$ cat src/rtl/pipe_isa_pkg.sv
// -----------------------------------------------------------------------------
// pipe_isa_pkg
// Shared instruction-set definitions for the fetch/issue stage and the
// downstream register/ALU/memory pipeline.
//   - INSTR_W and the bit positions of every instruction field
//   - function codes (ADD, SUB, MUL, SLA, HLT)
//   - decoded-instruction struct and fetch FSM state type
//   - decode helpers shared by every consumer of an instruction word
// -----------------------------------------------------------------------------
package pipe_isa_pkg;

  localparam int INSTR_W  = 24;

  localparam int FUNC_MSB = 23;
  localparam int FUNC_LSB = 20;
  localparam int RS1_MSB  = 19;
  localparam int RS1_LSB  = 16;
  localparam int RS2_MSB  = 15;
  localparam int RS2_LSB  = 12;
  localparam int RD_MSB   = 11;
  localparam int RD_LSB   = 8;
  localparam int ADDR_MSB = 7;
  localparam int ADDR_LSB = 0;

  typedef enum logic [3:0] {
    FN_ADD = 4'd0,
    FN_SUB = 4'd1,
    FN_MUL = 4'd2,
    FN_SLA = 4'd11,
    FN_HLT = 4'd15
  } func_e;

  // Field order matches the instruction word, so the struct is exactly INSTR_W bits.
  typedef struct packed {
    logic [3:0] func;
    logic [3:0] rs1;
    logic [3:0] rs2;
    logic [3:0] rd;
    logic [7:0] addr;
  } instr_t;

  typedef enum logic [1:0] {
    ST_IDLE = 2'd0,
    ST_RUN  = 2'd1,
    ST_HALT = 2'd2
  } fetch_state_e;

  function automatic instr_t decode_instr(input logic [INSTR_W-1:0] word);
    instr_t d;
    d.func = word[FUNC_MSB:FUNC_LSB];
    d.rs1  = word[RS1_MSB:RS1_LSB];
    d.rs2  = word[RS2_MSB:RS2_LSB];
    d.rd   = word[RD_MSB:RD_LSB];
    d.addr = word[ADDR_MSB:ADDR_LSB];
    return d;
  endfunction

  function automatic logic is_hlt(input instr_t d);
    return (d.func == FN_HLT);
  endfunction

endpackage

$ cat src/rtl/pipe_ifetch_if.sv
// -----------------------------------------------------------------------------
// pipe_ifetch_if
// Control, program-load and issue bundle of the fetch/issue stage.
//   master : drives start/stall/load_*, observes the issue fields and status
//   slave  : the fetch stage itself
// Signals:
//   start, stall            run control
//   load_en/addr/data       instruction memory write port
//   func/rs1/rs2/rd/addr    issued instruction fields, qualified by valid
//   pc, busy, halted        fetch address and FSM status
// -----------------------------------------------------------------------------
interface pipe_ifetch_if #(
  parameter int PC_W = 6
);
  import pipe_isa_pkg::*;

  logic               start;
  logic               stall;
  logic               load_en;
  logic [PC_W-1:0]    load_addr;
  logic [INSTR_W-1:0] load_data;

  logic [3:0]         func;
  logic [3:0]         rs1;
  logic [3:0]         rs2;
  logic [3:0]         rd;
  logic [7:0]         addr;
  logic               valid;
  logic [PC_W-1:0]    pc;
  logic               busy;
  logic               halted;

  modport master (
    output start, stall, load_en, load_addr, load_data,
    input  func, rs1, rs2, rd, addr, valid, pc, busy, halted
  );

  modport slave (
    input  start, stall, load_en, load_addr, load_data,
    output func, rs1, rs2, rd, addr, valid, pc, busy, halted
  );

endinterface

$ cat src/rtl/pipe_imem.sv
// -----------------------------------------------------------------------------
// pipe_imem
// Single-write-port instruction RAM with a registered (synchronous) read.
// A write and a read to the same address in one cycle return the new data,
// so a word loaded together with a start pulse is what gets fetched.
// Ports:
//   clk, rst   clock; rst clears only the read-data register, never the array
//   we/waddr/wdata   write port
//   re/raddr         read enable and address; rdata holds while re is low
//   rdata            read-data register
// -----------------------------------------------------------------------------
module pipe_imem #(
  parameter int DEPTH = 64,
  parameter int AW    = 6,
  parameter int DW    = 24
) (
  input  logic          clk,
  input  logic          rst,
  input  logic          we,
  input  logic [AW-1:0] waddr,
  input  logic [DW-1:0] wdata,
  input  logic          re,
  input  logic [AW-1:0] raddr,
  output logic [DW-1:0] rdata
);

  logic [DW-1:0] mem_r [DEPTH];
  logic [DW-1:0] rdata_r;

  // Array write; contents survive reset on purpose
  always_ff @(posedge clk) begin
    if (we) begin
      mem_r[waddr] <= wdata;
    end
  end

  // Read-data register with write-through for same-address collisions
  always_ff @(posedge clk) begin
    if (rst) begin
      rdata_r <= {DW{1'b0}};
    end else if (re) begin
      if (we && (waddr == raddr)) begin
        rdata_r <= wdata;
      end else begin
        rdata_r <= mem_r[raddr];
      end
    end
  end

  assign rdata = rdata_r;

endmodule

$ cat src/rtl/pipe_ifetch.sv
// -----------------------------------------------------------------------------
// pipe_ifetch
// Instruction fetch/issue stage in front of the register/ALU/memory pipeline.
// Steps a PC through a loadable instruction RAM and issues one decoded
// instruction per cycle with a valid qualifier; supports stall, halt on HLT
// and restart from PC 0.
// Ports:
//   clk   system clock, all state on the rising edge
//   rst   synchronous active-high reset (memory contents are kept)
//   bus   pipe_ifetch_if.slave: start/stall/load_* in; func/rs1/rs2/rd/addr,
//         valid, pc, busy, halted out (all driven from registers)
// Build option:
//   RAW_INTERLOCK_EN  when defined, a HAZ_WIN-deep scoreboard of issued rd
//                     values inserts bubbles until a candidate's rs1/rs2 no
//                     longer matches; otherwise instructions issue back to back.
// Timing: the RAM is read at the address the PC is about to take, so the
// fetched word sits in the read register while pc points at it; its fields
// reach the outputs on the next edge.  First valid output is two cycles after
// the start pulse.
// -----------------------------------------------------------------------------
module pipe_ifetch
  import pipe_isa_pkg::*;
#(
  parameter int IMEM_DEPTH = 64,
  parameter int PC_W       = 6,
  parameter int HAZ_WIN    = 2
) (
  input  logic         clk,
  input  logic         rst,
  pipe_ifetch_if.slave bus
);

  if ((PC_W != $clog2(IMEM_DEPTH)) || (HAZ_WIN < 1)) begin : g_bad_cfg
    $error("pipe_ifetch: PC_W must equal clog2(IMEM_DEPTH) and HAZ_WIN must be at least 1");
  end

  fetch_state_e       state_r;
  fetch_state_e       next_state_s;
  logic [PC_W-1:0]    pc_r;
  logic [PC_W-1:0]    pc_next_s;
  logic               rvld_r;
  instr_t             out_r;
  logic               valid_r;
  logic               busy_r;
  logic               halted_r;

  logic               launch_s;
  logic               issue_s;
  logic               bubble_s;
  logic               halt_s;
  logic               hazard_s;
  logic               mem_we_s;
  logic               mem_re_s;
  logic [INSTR_W-1:0] rdata_s;
  instr_t             cand_s;

  assign cand_s = decode_instr(rdata_s);

  pipe_imem #(
    .DEPTH (IMEM_DEPTH),
    .AW    (PC_W),
    .DW    (INSTR_W)
  ) u_imem (
    .clk   (clk),
    .rst   (rst),
    .we    (mem_we_s),
    .waddr (bus.load_addr),
    .wdata (bus.load_data),
    .re    (mem_re_s),
    .raddr (pc_next_s),
    .rdata (rdata_s)
  );

  // FSM state register
  always_ff @(posedge clk) begin
    if (rst) begin
      state_r <= ST_IDLE;
    end else begin
      state_r <= next_state_s;
    end
  end

  // Next state and per-cycle issue decision
  always_comb begin
    next_state_s = state_r;
    launch_s     = 1'b0;
    issue_s      = 1'b0;
    bubble_s     = 1'b0;
    halt_s       = 1'b0;
    mem_we_s     = 1'b0;
    case (state_r)
      ST_IDLE, ST_HALT: begin
        mem_we_s = bus.load_en;
        if (bus.start) begin
          next_state_s = ST_RUN;
          launch_s     = 1'b1;
        end else begin
          next_state_s = state_r;
        end
      end
      ST_RUN: begin
        // HLT is checked before the hazard so a halt never waits on the scoreboard
        if (bus.stall || !rvld_r) begin
          next_state_s = ST_RUN;
        end else if (is_hlt(cand_s)) begin
          next_state_s = ST_HALT;
          halt_s       = 1'b1;
        end else if (hazard_s) begin
          bubble_s = 1'b1;
        end else begin
          issue_s = 1'b1;
        end
      end
      default: begin
        next_state_s = ST_IDLE;
      end
    endcase
  end

  // Fetch address: PC 0 on launch, advance on issue, otherwise hold (wraps naturally)
  always_comb begin
    if (launch_s) begin
      pc_next_s = {PC_W{1'b0}};
    end else if (issue_s) begin
      pc_next_s = pc_r + {{(PC_W-1){1'b0}}, 1'b1};
    end else begin
      pc_next_s = pc_r;
    end
  end

  assign mem_re_s = launch_s | issue_s;

  // PC, prefetch-valid flag, issue registers and status flags
  always_ff @(posedge clk) begin
    if (rst) begin
      pc_r     <= {PC_W{1'b0}};
      rvld_r   <= 1'b0;
      out_r    <= {INSTR_W{1'b0}};
      valid_r  <= 1'b0;
      busy_r   <= 1'b0;
      halted_r <= 1'b0;
    end else begin
      pc_r     <= pc_next_s;
      busy_r   <= (next_state_s == ST_RUN);
      halted_r <= (next_state_s == ST_HALT);
      if (launch_s) begin
        rvld_r  <= 1'b1;
        valid_r <= 1'b0;
      end else if (halt_s) begin
        // HLT is swallowed; the prefetched word is dropped with it
        rvld_r  <= 1'b0;
        valid_r <= 1'b0;
      end else if (issue_s) begin
        out_r   <= cand_s;
        valid_r <= 1'b1;
      end else if (bubble_s) begin
        valid_r <= 1'b0;
      end else begin
        valid_r <= valid_r;
      end
    end
  end

`ifdef RAW_INTERLOCK_EN
  logic [HAZ_WIN-1:0]      sb_vld_r;
  logic [HAZ_WIN-1:0][3:0] sb_rd_r;

  // Candidate sources against every outstanding destination in the window
  always_comb begin
    hazard_s = 1'b0;
    for (int i = 0; i < HAZ_WIN; i++) begin
      hazard_s = hazard_s | (sb_vld_r[i] &
                 ((sb_rd_r[i] == cand_s.rs1) | (sb_rd_r[i] == cand_s.rs2)));
    end
  end

  // Scoreboard shift: issued rd or an empty slot per bubble; frozen otherwise
  always_ff @(posedge clk) begin
    if (rst || launch_s) begin
      sb_vld_r <= {HAZ_WIN{1'b0}};
      sb_rd_r  <= {(HAZ_WIN*4){1'b0}};
    end else if (issue_s || bubble_s) begin
      sb_vld_r[0] <= issue_s;
      sb_rd_r[0]  <= cand_s.rd;
      for (int i = 1; i < HAZ_WIN; i++) begin
        sb_vld_r[i] <= sb_vld_r[i-1];
        sb_rd_r[i]  <= sb_rd_r[i-1];
      end
    end else begin
      sb_vld_r <= sb_vld_r;
      sb_rd_r  <= sb_rd_r;
    end
  end
`else
  assign hazard_s = 1'b0;
`endif

  assign bus.func   = out_r.func;
  assign bus.rs1    = out_r.rs1;
  assign bus.rs2    = out_r.rs2;
  assign bus.rd     = out_r.rd;
  assign bus.addr   = out_r.addr;
  assign bus.valid  = valid_r;
  assign bus.pc     = pc_r;
  assign bus.busy   = busy_r;
  assign bus.halted = halted_r;

endmodule
$ cat src/flat_wrapper.sv
// flat-port wrapper written by rule: the top's interface ports become plain ports
module pipe_ifetch_flat import pipe_isa_pkg::*;
#(
  parameter int IMEM_DEPTH = 64,
  parameter int PC_W       = 6,
  parameter int HAZ_WIN    = 2
)
  (clk, rst, bus_start, bus_stall, bus_load_en, bus_load_addr, bus_load_data, bus_func, bus_rs1, bus_rs2, bus_rd, bus_addr, bus_valid, bus_pc, bus_busy, bus_halted);
  pipe_ifetch_if #(.PC_W(PC_W)) bus_i ();
  input  logic clk;
  input  logic rst;
  input wire logic [$bits(bus_i.start)-1:0] bus_start;
  input wire logic [$bits(bus_i.stall)-1:0] bus_stall;
  input wire logic [$bits(bus_i.load_en)-1:0] bus_load_en;
  input wire logic [$bits(bus_i.load_addr)-1:0] bus_load_addr;
  input wire logic [$bits(bus_i.load_data)-1:0] bus_load_data;
  output wire logic [$bits(bus_i.func)-1:0] bus_func;
  output wire logic [$bits(bus_i.rs1)-1:0] bus_rs1;
  output wire logic [$bits(bus_i.rs2)-1:0] bus_rs2;
  output wire logic [$bits(bus_i.rd)-1:0] bus_rd;
  output wire logic [$bits(bus_i.addr)-1:0] bus_addr;
  output wire logic [$bits(bus_i.valid)-1:0] bus_valid;
  output wire logic [$bits(bus_i.pc)-1:0] bus_pc;
  output wire logic [$bits(bus_i.busy)-1:0] bus_busy;
  output wire logic [$bits(bus_i.halted)-1:0] bus_halted;
  assign bus_i.start = bus_start;
  assign bus_i.stall = bus_stall;
  assign bus_i.load_en = bus_load_en;
  assign bus_i.load_addr = bus_load_addr;
  assign bus_i.load_data = bus_load_data;
  assign bus_func = bus_i.func;
  assign bus_rs1 = bus_i.rs1;
  assign bus_rs2 = bus_i.rs2;
  assign bus_rd = bus_i.rd;
  assign bus_addr = bus_i.addr;
  assign bus_valid = bus_i.valid;
  assign bus_pc = bus_i.pc;
  assign bus_busy = bus_i.busy;
  assign bus_halted = bus_i.halted;
  pipe_ifetch #(.IMEM_DEPTH(IMEM_DEPTH), .PC_W(PC_W), .HAZ_WIN(HAZ_WIN)) u_core (.clk(clk), .rst(rst), .bus(bus_i));
endmodule
$ cat config.mk
export PLATFORM = asap7
export DESIGN_NAME = pipe_ifetch_flat
export DESIGN_NICKNAME = d
export VERILOG_FILES = /design/src/rtl/pipe_isa_pkg.sv /design/src/rtl/pipe_ifetch_if.sv /design/src/rtl/pipe_imem.sv /design/src/rtl/pipe_ifetch.sv /design/src/flat_wrapper.sv
export SDC_FILE = /design/constraint.sdc
export NUM_CORES = 2
export LEC_CHECK = 0
export BUFFER_PORTS_ARGS = -buffer_cell BUFx2_ASAP7_75t_R
export CAP_MARGIN = 30
export CORE_MARGIN = 1
export CORE_UTILIZATION = 50
export CORNER = WC
export CTS_BUF_LIST = BUFx4_ASAP7_75t_R
export DETAILED_ROUTE_END_ITERATION = 8
export PLACE_DENSITY = 0.7
export SYNTH_ARGS = -nofsm -noshare
export SYNTH_HDL_FRONTEND = slang
export SYNTH_HIERARCHICAL = 1
export SYNTH_MINIMUM_KEEP_SIZE = 0
export SYNTH_SLANG_ARGS = --single-unit
$ cat constraint.sdc
# times in ps, capacitances in fF
create_clock -name clk -period 670 [get_ports clk]
set_input_delay 0 -clock clk [delete_from_list [all_inputs] [get_ports clk]]
set_output_delay 0 -clock clk [all_outputs]
set_load 1 [all_outputs]
-- Word level (Yosys, flattened, before mapping)
Memories as Yosys holds them, arrays and structs flattened. A register that Yosys moved wholly into a read port is not among the register bits.
Index checks and enable logic that the tools add are counted.
- flip-flop bits (word level): 36
- bits in writable memories: 1536
- memories kept: 1
- logic and storage cells: 48
- output and inout port bits: 33
- equal/unequal tests: 5
- bitwise operators: 3
- add/sub/neg operators: 1
- muxes and demuxes: 20
- reduce and logical (&&, ||, !) cells: 7
- memories (name ; words ; width ; rd ports ; clocked after memory_dff ; wr ports ; RTL line ; RTL):
    u_core.u_imem.mem_r ; 64 ; 24 ; 1 ; 1 ; 1 ; pipe_imem.sv:27 ; logic [DW-1:0] mem_r [DEPTH];
- operators with widths (kind ; number):
    $mux W1 ; 14
    $mux W6 ; 2
    $add A6 B1 Y6 const B ; 1
    $mux W2 ; 3
    $eq A2 B1 Y1 const B ; 2
    $eq A2 B2 Y1 const B ; 2
    $eq A4 B4 Y1 const B ; 1
    $pmux W2 S2 ; 1
    $reduce_and A3 Y1 ; 1
    $reduce_or A3 Y1 ; 1
    $logic_not A2 Y1 ; 1
    $not A1 Y1 ; 2
    $reduce_bool A2 Y1 ; 1
    $reduce_or A2 Y1 ; 1
    $logic_not A1 Y1 ; 1
    $logic_or A1 B1 Y1 ; 1
    $or A1 B1 Y1 ; 1

-- Depth between registers and ports, before layout
- depth in word-level cells: 6
- mapped depth: 18

-- Modules after synthesis
Netlist, hierarchy kept.
- by module, submodules not included (module ; sequential area each (µm²) ; times used ; cells each ; area each (µm²)):
    pipe_imem ; 454.896 ; 1 ; 8138 ; 1035.661
    pipe_ifetch ; 9.914 ; 1 ; 193 ; 25.632

-- Least setup slack after synthesis
No wires, ideal clock.
- kind: register -> register
- from: register u_core.u_imem.rdata_r[23], in the netlist u_core/u_imem/rdata[23], read port of u_core.u_imem.mem_r
- to: register u_core.u_imem.rdata_r[1], in the netlist u_core/u_imem/rdata[1], read port of u_core.u_imem.mem_r
- stages on the path, launching flop included: 17
- buffers on the path: 5
- setup slack: -97.9 ps
- arrival: 737.9 ps
- setup time: 30.0 ps
- period minus slack after synthesis: 767.9 ps
- cells stage by stage: DFFHQNx1 -> INVx1 -> AND4x2 -> OR4x2 -> BUFx12f -> BUFx12f -> XNOR2x1 -> NOR2x1 -> INVx2 -> BUFx6f -> BUFx2 -> BUFx2 -> AO21x1 -> OA211x2 -> OR5x1 -> OA33x2 -> NAND2x2
- longest elaborated chain between the ends: 6
- elaborated cells on any way between the ends: 7
- RTL lines (what ; RTL line ; RTL):
    start, declared ; pipe_imem.sv:28 ; logic [DW-1:0] rdata_r;
    $eq A4 B4 Y1 ; pipe_isa_pkg.sv:59 ; return (d.func == FN_HLT);
    $mux W1 ; pipe_ifetch.sv:105 ; end else if (is_hlt(cand_s)) begin
    $mux W1 ; pipe_ifetch.sv:103 ; if (bus.stall || !rvld_r) begin
    $mux W1 ; pipe_ifetch.sv:91 ; case (state_r)
    $mux W6 ; pipe_ifetch.sv:124 ; end else if (issue_s) begin
    $mux W6 ; pipe_ifetch.sv:122 ; if (launch_s) begin
    named net u_core.pc_next_s[0] ; pipe_ifetch.sv:40 ; logic [PC_W-1:0] pc_next_s;
The timed path passes the listed nets, and every way through them passes these cells.
A chain may end at the register's enable or synchronous reset.

-- Worst setup path after layout
- from: register u_core.u_imem.rdata_r[20], in the netlist u_core/u_imem/rdata[20], read port of u_core.u_imem.mem_r
- to: register u_core.u_imem.rdata_r[18], in the netlist u_core/u_imem/rdata[18], read port of u_core.u_imem.mem_r
Same word-level chain as after synthesis.

==> flow_metrics.env <==
export IMPL_clock_latency_ps=233
export IMPL_hold_viol_final=0
export IMPL_port_buffers=67
export IMPL_reg2reg_from="u_core/u_imem/rdata[20]"
export IMPL_hold_path_class="input port to flip-flop"
export IMPL_synth_top_cells_by_count="AO21x1, DFFHQNx1, NOR2x1"
export IMPL_r2r_cells=15
export IMPL_yosysSeqAreaShare=0.438
export IMPL_final_max_slew_viol_count=0
export IMPL_p_total_mw=5.91
export IMPL_slowest_stage="OR5x2"
export IMPL_cp_cell_sequence="INVx1 -> AND4x2 -> BUFx3 -> OR5x2 -> BUFx6f -> XNOR2x2 -> NOR2x1 -> BUFx6f -> INVx3 -> NAND2x1 -> BUFx6f -> OR4x1 -> OA211x2 -> AO21x1 -> OA21x2"
export IMPL_clock_path_buffers=4
export IMPL_critical_path_peak_fanout=7
export IMPL_ant_nets=0
export IMPL_drc=0
export IMPL_track_usage=0.137
export IMPL_holdWs_ps=22.7
export IMPL_yosys_top_cells_area="DFFHQNx1, AO21x1, NOR2x1"
export IMPL_cts_tree="built"
export IMPL_drt_iter0_drc=1801
export IMPL_ys_ff_latch=1594
export IMPL_pre_cts_ws_ps=-124
export IMPL_p_switching_mw=1.52
export IMPL_cp_end_kind="flip-flop"
export IMPL_drv_cap=0
export IMPL_synth_top_area_frac=0.438
export IMPL_comb_power_share=0.182
export IMPL_min_from="bus_load_data[22]"
export IMPL_h_tree_depth=5
export IMPL_finClkSkew_ps=20.5
export IMPL_async_flop_share=0
export IMPL_power_density_nw_per_um2=5190
export IMPL_relSlewSlack=0.0437
export IMPL_slowest_delay_ps=96
export IMPL_synth_nets=8366
export IMPL_synth_top_area_cell="DFFHQNx1"
export IMPL_cp_start_kind="flip-flop"
export IMPL_synth_most_common_cell="AO21x1"
export IMPL_max_slew_worst_pin_slew_ps=306
export IMPL_syn_to_final_growth_pct=7.40
export IMPL_dp_hpwl_mm=17.2
export IMPL_wl_mm=27.7
export IMPL_clkPwrFrac=0.279
export IMPL_num_fill_cells=10300
export IMPL_fmax_ghz=1.29
export IMPL_dr_total_vias=76700
export IMPL_p_seq_frac=0.539
export IMPL_gr_total_overflow=0
export IMPL_yosysWarnings=34
export IMPL_n_antenna_cell=0
export IMPL_leakage_nw=14100
export IMPL_clock_root_buffer="BUFx4"
export IMPL_peakVddDrop_mv=1.66
export IMPL_dr_pass1_iters=7
export IMPL_first_global_vias=66100
export IMPL_num_rows=170
export IMPL_wl_per_cell_um=3.00
export IMPL_postPlaceCellArea_um2=1060
export IMPL_finalInstanceArea_um2=1140
export IMPL_regArea_um2=465
export IMPL_synth_ff_type="DFFHQNx1"
export IMPL_cts_buffers_inserted=294
export IMPL_die_width_um=48.1
export IMPL_r2r_end="u_core/u_imem/rdata[18]"
export IMPL_multi_input_area_um2=509
export IMPL_die_area_um2=2310
export IMPL_die_h_um=48.1
export IMPL_via_per_inst=8.30
export IMPL_rrSetupSlack_ps=-107
export IMPL_status="finished with violations"
export IMPL_grt_pass1_wl_mm=39.5
export IMPL_postLayoutCoreUtil=0.540
export IMPL_finalCritPeriodShare=1.16
export IMPL_violations="negative setup slack"
export IMPL_synthCells=8331
export IMPL_internal_power_mw=4.38
export IMPL_min_path_cells=7
export IMPL_io_pins=68
export IMPL_synthesis_area_um2=1060
export IMPL_fin_nets=8706
export IMPL_critical_path_arrival_ps=1004
export IMPL_clock_sinks=1594
export IMPL_core_area_um2=2110
export IMPL_clkTransAtPathRegs_ps=29
export IMPL_initial_core_util=0.503
export IMPL_period_minus_slack_ps=777
export IMPL_grt_max_degree=52
export IMPL_rsz0062_at_grt="yes"
export IMPL_gp_congestion=0.601
export IMPL_crit_top_cell="BUFx6f"
export IMPL_holdPathEnd="u_core/u_imem/mem_r[26][22]"
export IMPL_swShare=0.257
export IMPL_crit_required_ps=897
export IMPL_setup_slack_ps=-107
export IMPL_synth_cell_types=42
export IMPL_finalSetupViolCount=24
export IMPL_syn_avg_cell_area_um2=0.127
export IMPL_drive_gt1_frac=0.254
export IMPL_critical_path_class="flip-flop to flip-flop"
## worst max path at each step
stage                                        from                      end  depth (start not counted)
after global placement    u_core/u_imem/rdata[20]   u_core/u_imem/rdata[0]                         14
after floorplan           u_core/u_imem/rdata[20]   u_core/u_imem/rdata[1]                         16
after detailed placement            u_core/rvld_r  u_core/u_imem/rdata[12]                         13
after CTS                 u_core/u_imem/rdata[23]   u_core/u_imem/rdata[8]                         14
after global routing                u_core/rvld_r  u_core/u_imem/rdata[21]                         13
final                     u_core/u_imem/rdata[20]  u_core/u_imem/rdata[18]                         15
## per-layer routing
metal | wire length [µm] | track usage | vias up
M2 | 10100 | 0.329 | 41800
M6 | 35 | 0.00114 | 0
M3 | 12500 | 0.264 | 5792
M1 | - | - | 28400
M4 | 4350 | 0.0525 | 633
M5 | 741 | 0.0289 | 17
M7 | 0 | 0 | -
## area by class of cell
class | count | share of cell area
clock inverters | 32 | 0.00165
repair buffers | 867 | 0.0769
clock buffers | 410 | 0.0367
multi-input cells | 5418 | 0.447
inverters | 496 | 0.0194
well taps | 426 | 0.0109
flip-flops and latches | 1594 | 0.408
## critical path, delay by kind of cell, from the launching register on
family / cells / cell delay [ps]
AND/OR/NAND/NOR: 5 / 262
AO/OA/AOI/OAI: 3 / 145
buffers and inverters: 6 / 221
XOR/XNOR: 1 / 47
flip-flops: 1 / 81
## repair_timing
action / CTS / global route
pin swaps: 54 / 43
setup buffers: 14 / 17
cloned: 11 / 9
hold buffers: 274 / 4
setup endpoints to repair: 24 / 26
endpoints found under the hold margin: 1594 / 11
## cell usage in the layout, fill, tap and decap left out, drive strengths merged
master / instances
NOR3: 1
NOR2: 1570
NAND2: 959
AO22: 4
AND3: 20
AND5: 9
OA31: 8
AO21: 1642
AOI211: 41
OA33: 3
DFFHQN: 1594
OA21: 77
AND2: 107
OR5: 23
AO221: 8
OR3: 66
OA211: 498
INV: 528
OAI21: 5
AND4: 43
OR4: 124
XNOR2: 10
OA22: 2
AOI21: 11
BUF: 1277
AO32: 5
OR2: 55
AO33: 127
## sequential cells by signal, summed over array words and instances, names as in the netlist
register,count
u_core/bus.pc,6
u_core/u_imem/mem_r,1536
u_core/bus.func,4
u_core/rvld_r,1
u_core/bus.rs2,4
u_core/u_imem/rdata,24
u_core/bus.rs1,4
u_core/bus.rd,4
u_core/bus.halted,1
u_core/bus.busy,1
u_core/bus.addr,8
u_core/bus.valid,1
## per-stage QoR
step / TNS (ps) / instances
final: -2234 / 9243
after detailed placement: -2532 / 8474
after global placement: -2612 / 8474
after floorplan: -1591 / 8331
after global routing: -2335 / 9243
after CTS: -1855 / 9214
## kinds of logic (layout without fill, tap and decap cells)
logic type | Yosys count | after routing | synth area share
simple gates | 2973 | 2977 | 0.249
compound gates | 2431 | 2431 | 0.228
xor+xnor | 10 | 10 | 0.00154
buf+inv | 1323 | 1805 | 0.0839
flops | 1594 | 1594 | 0.438
## power groups by stage
stage	sequential, mW	clock (mW)	combinational (mW)
global route	3.21	1.74	1.12
CTS	3.18	1.65	1.06
finish	3.19	1.65	1.07
detailed placement	3.25	0	1.02
global placement	3.25	0	1.01
floorplan	3.23	0	0.932
Power figures use the tool's default switching activity.
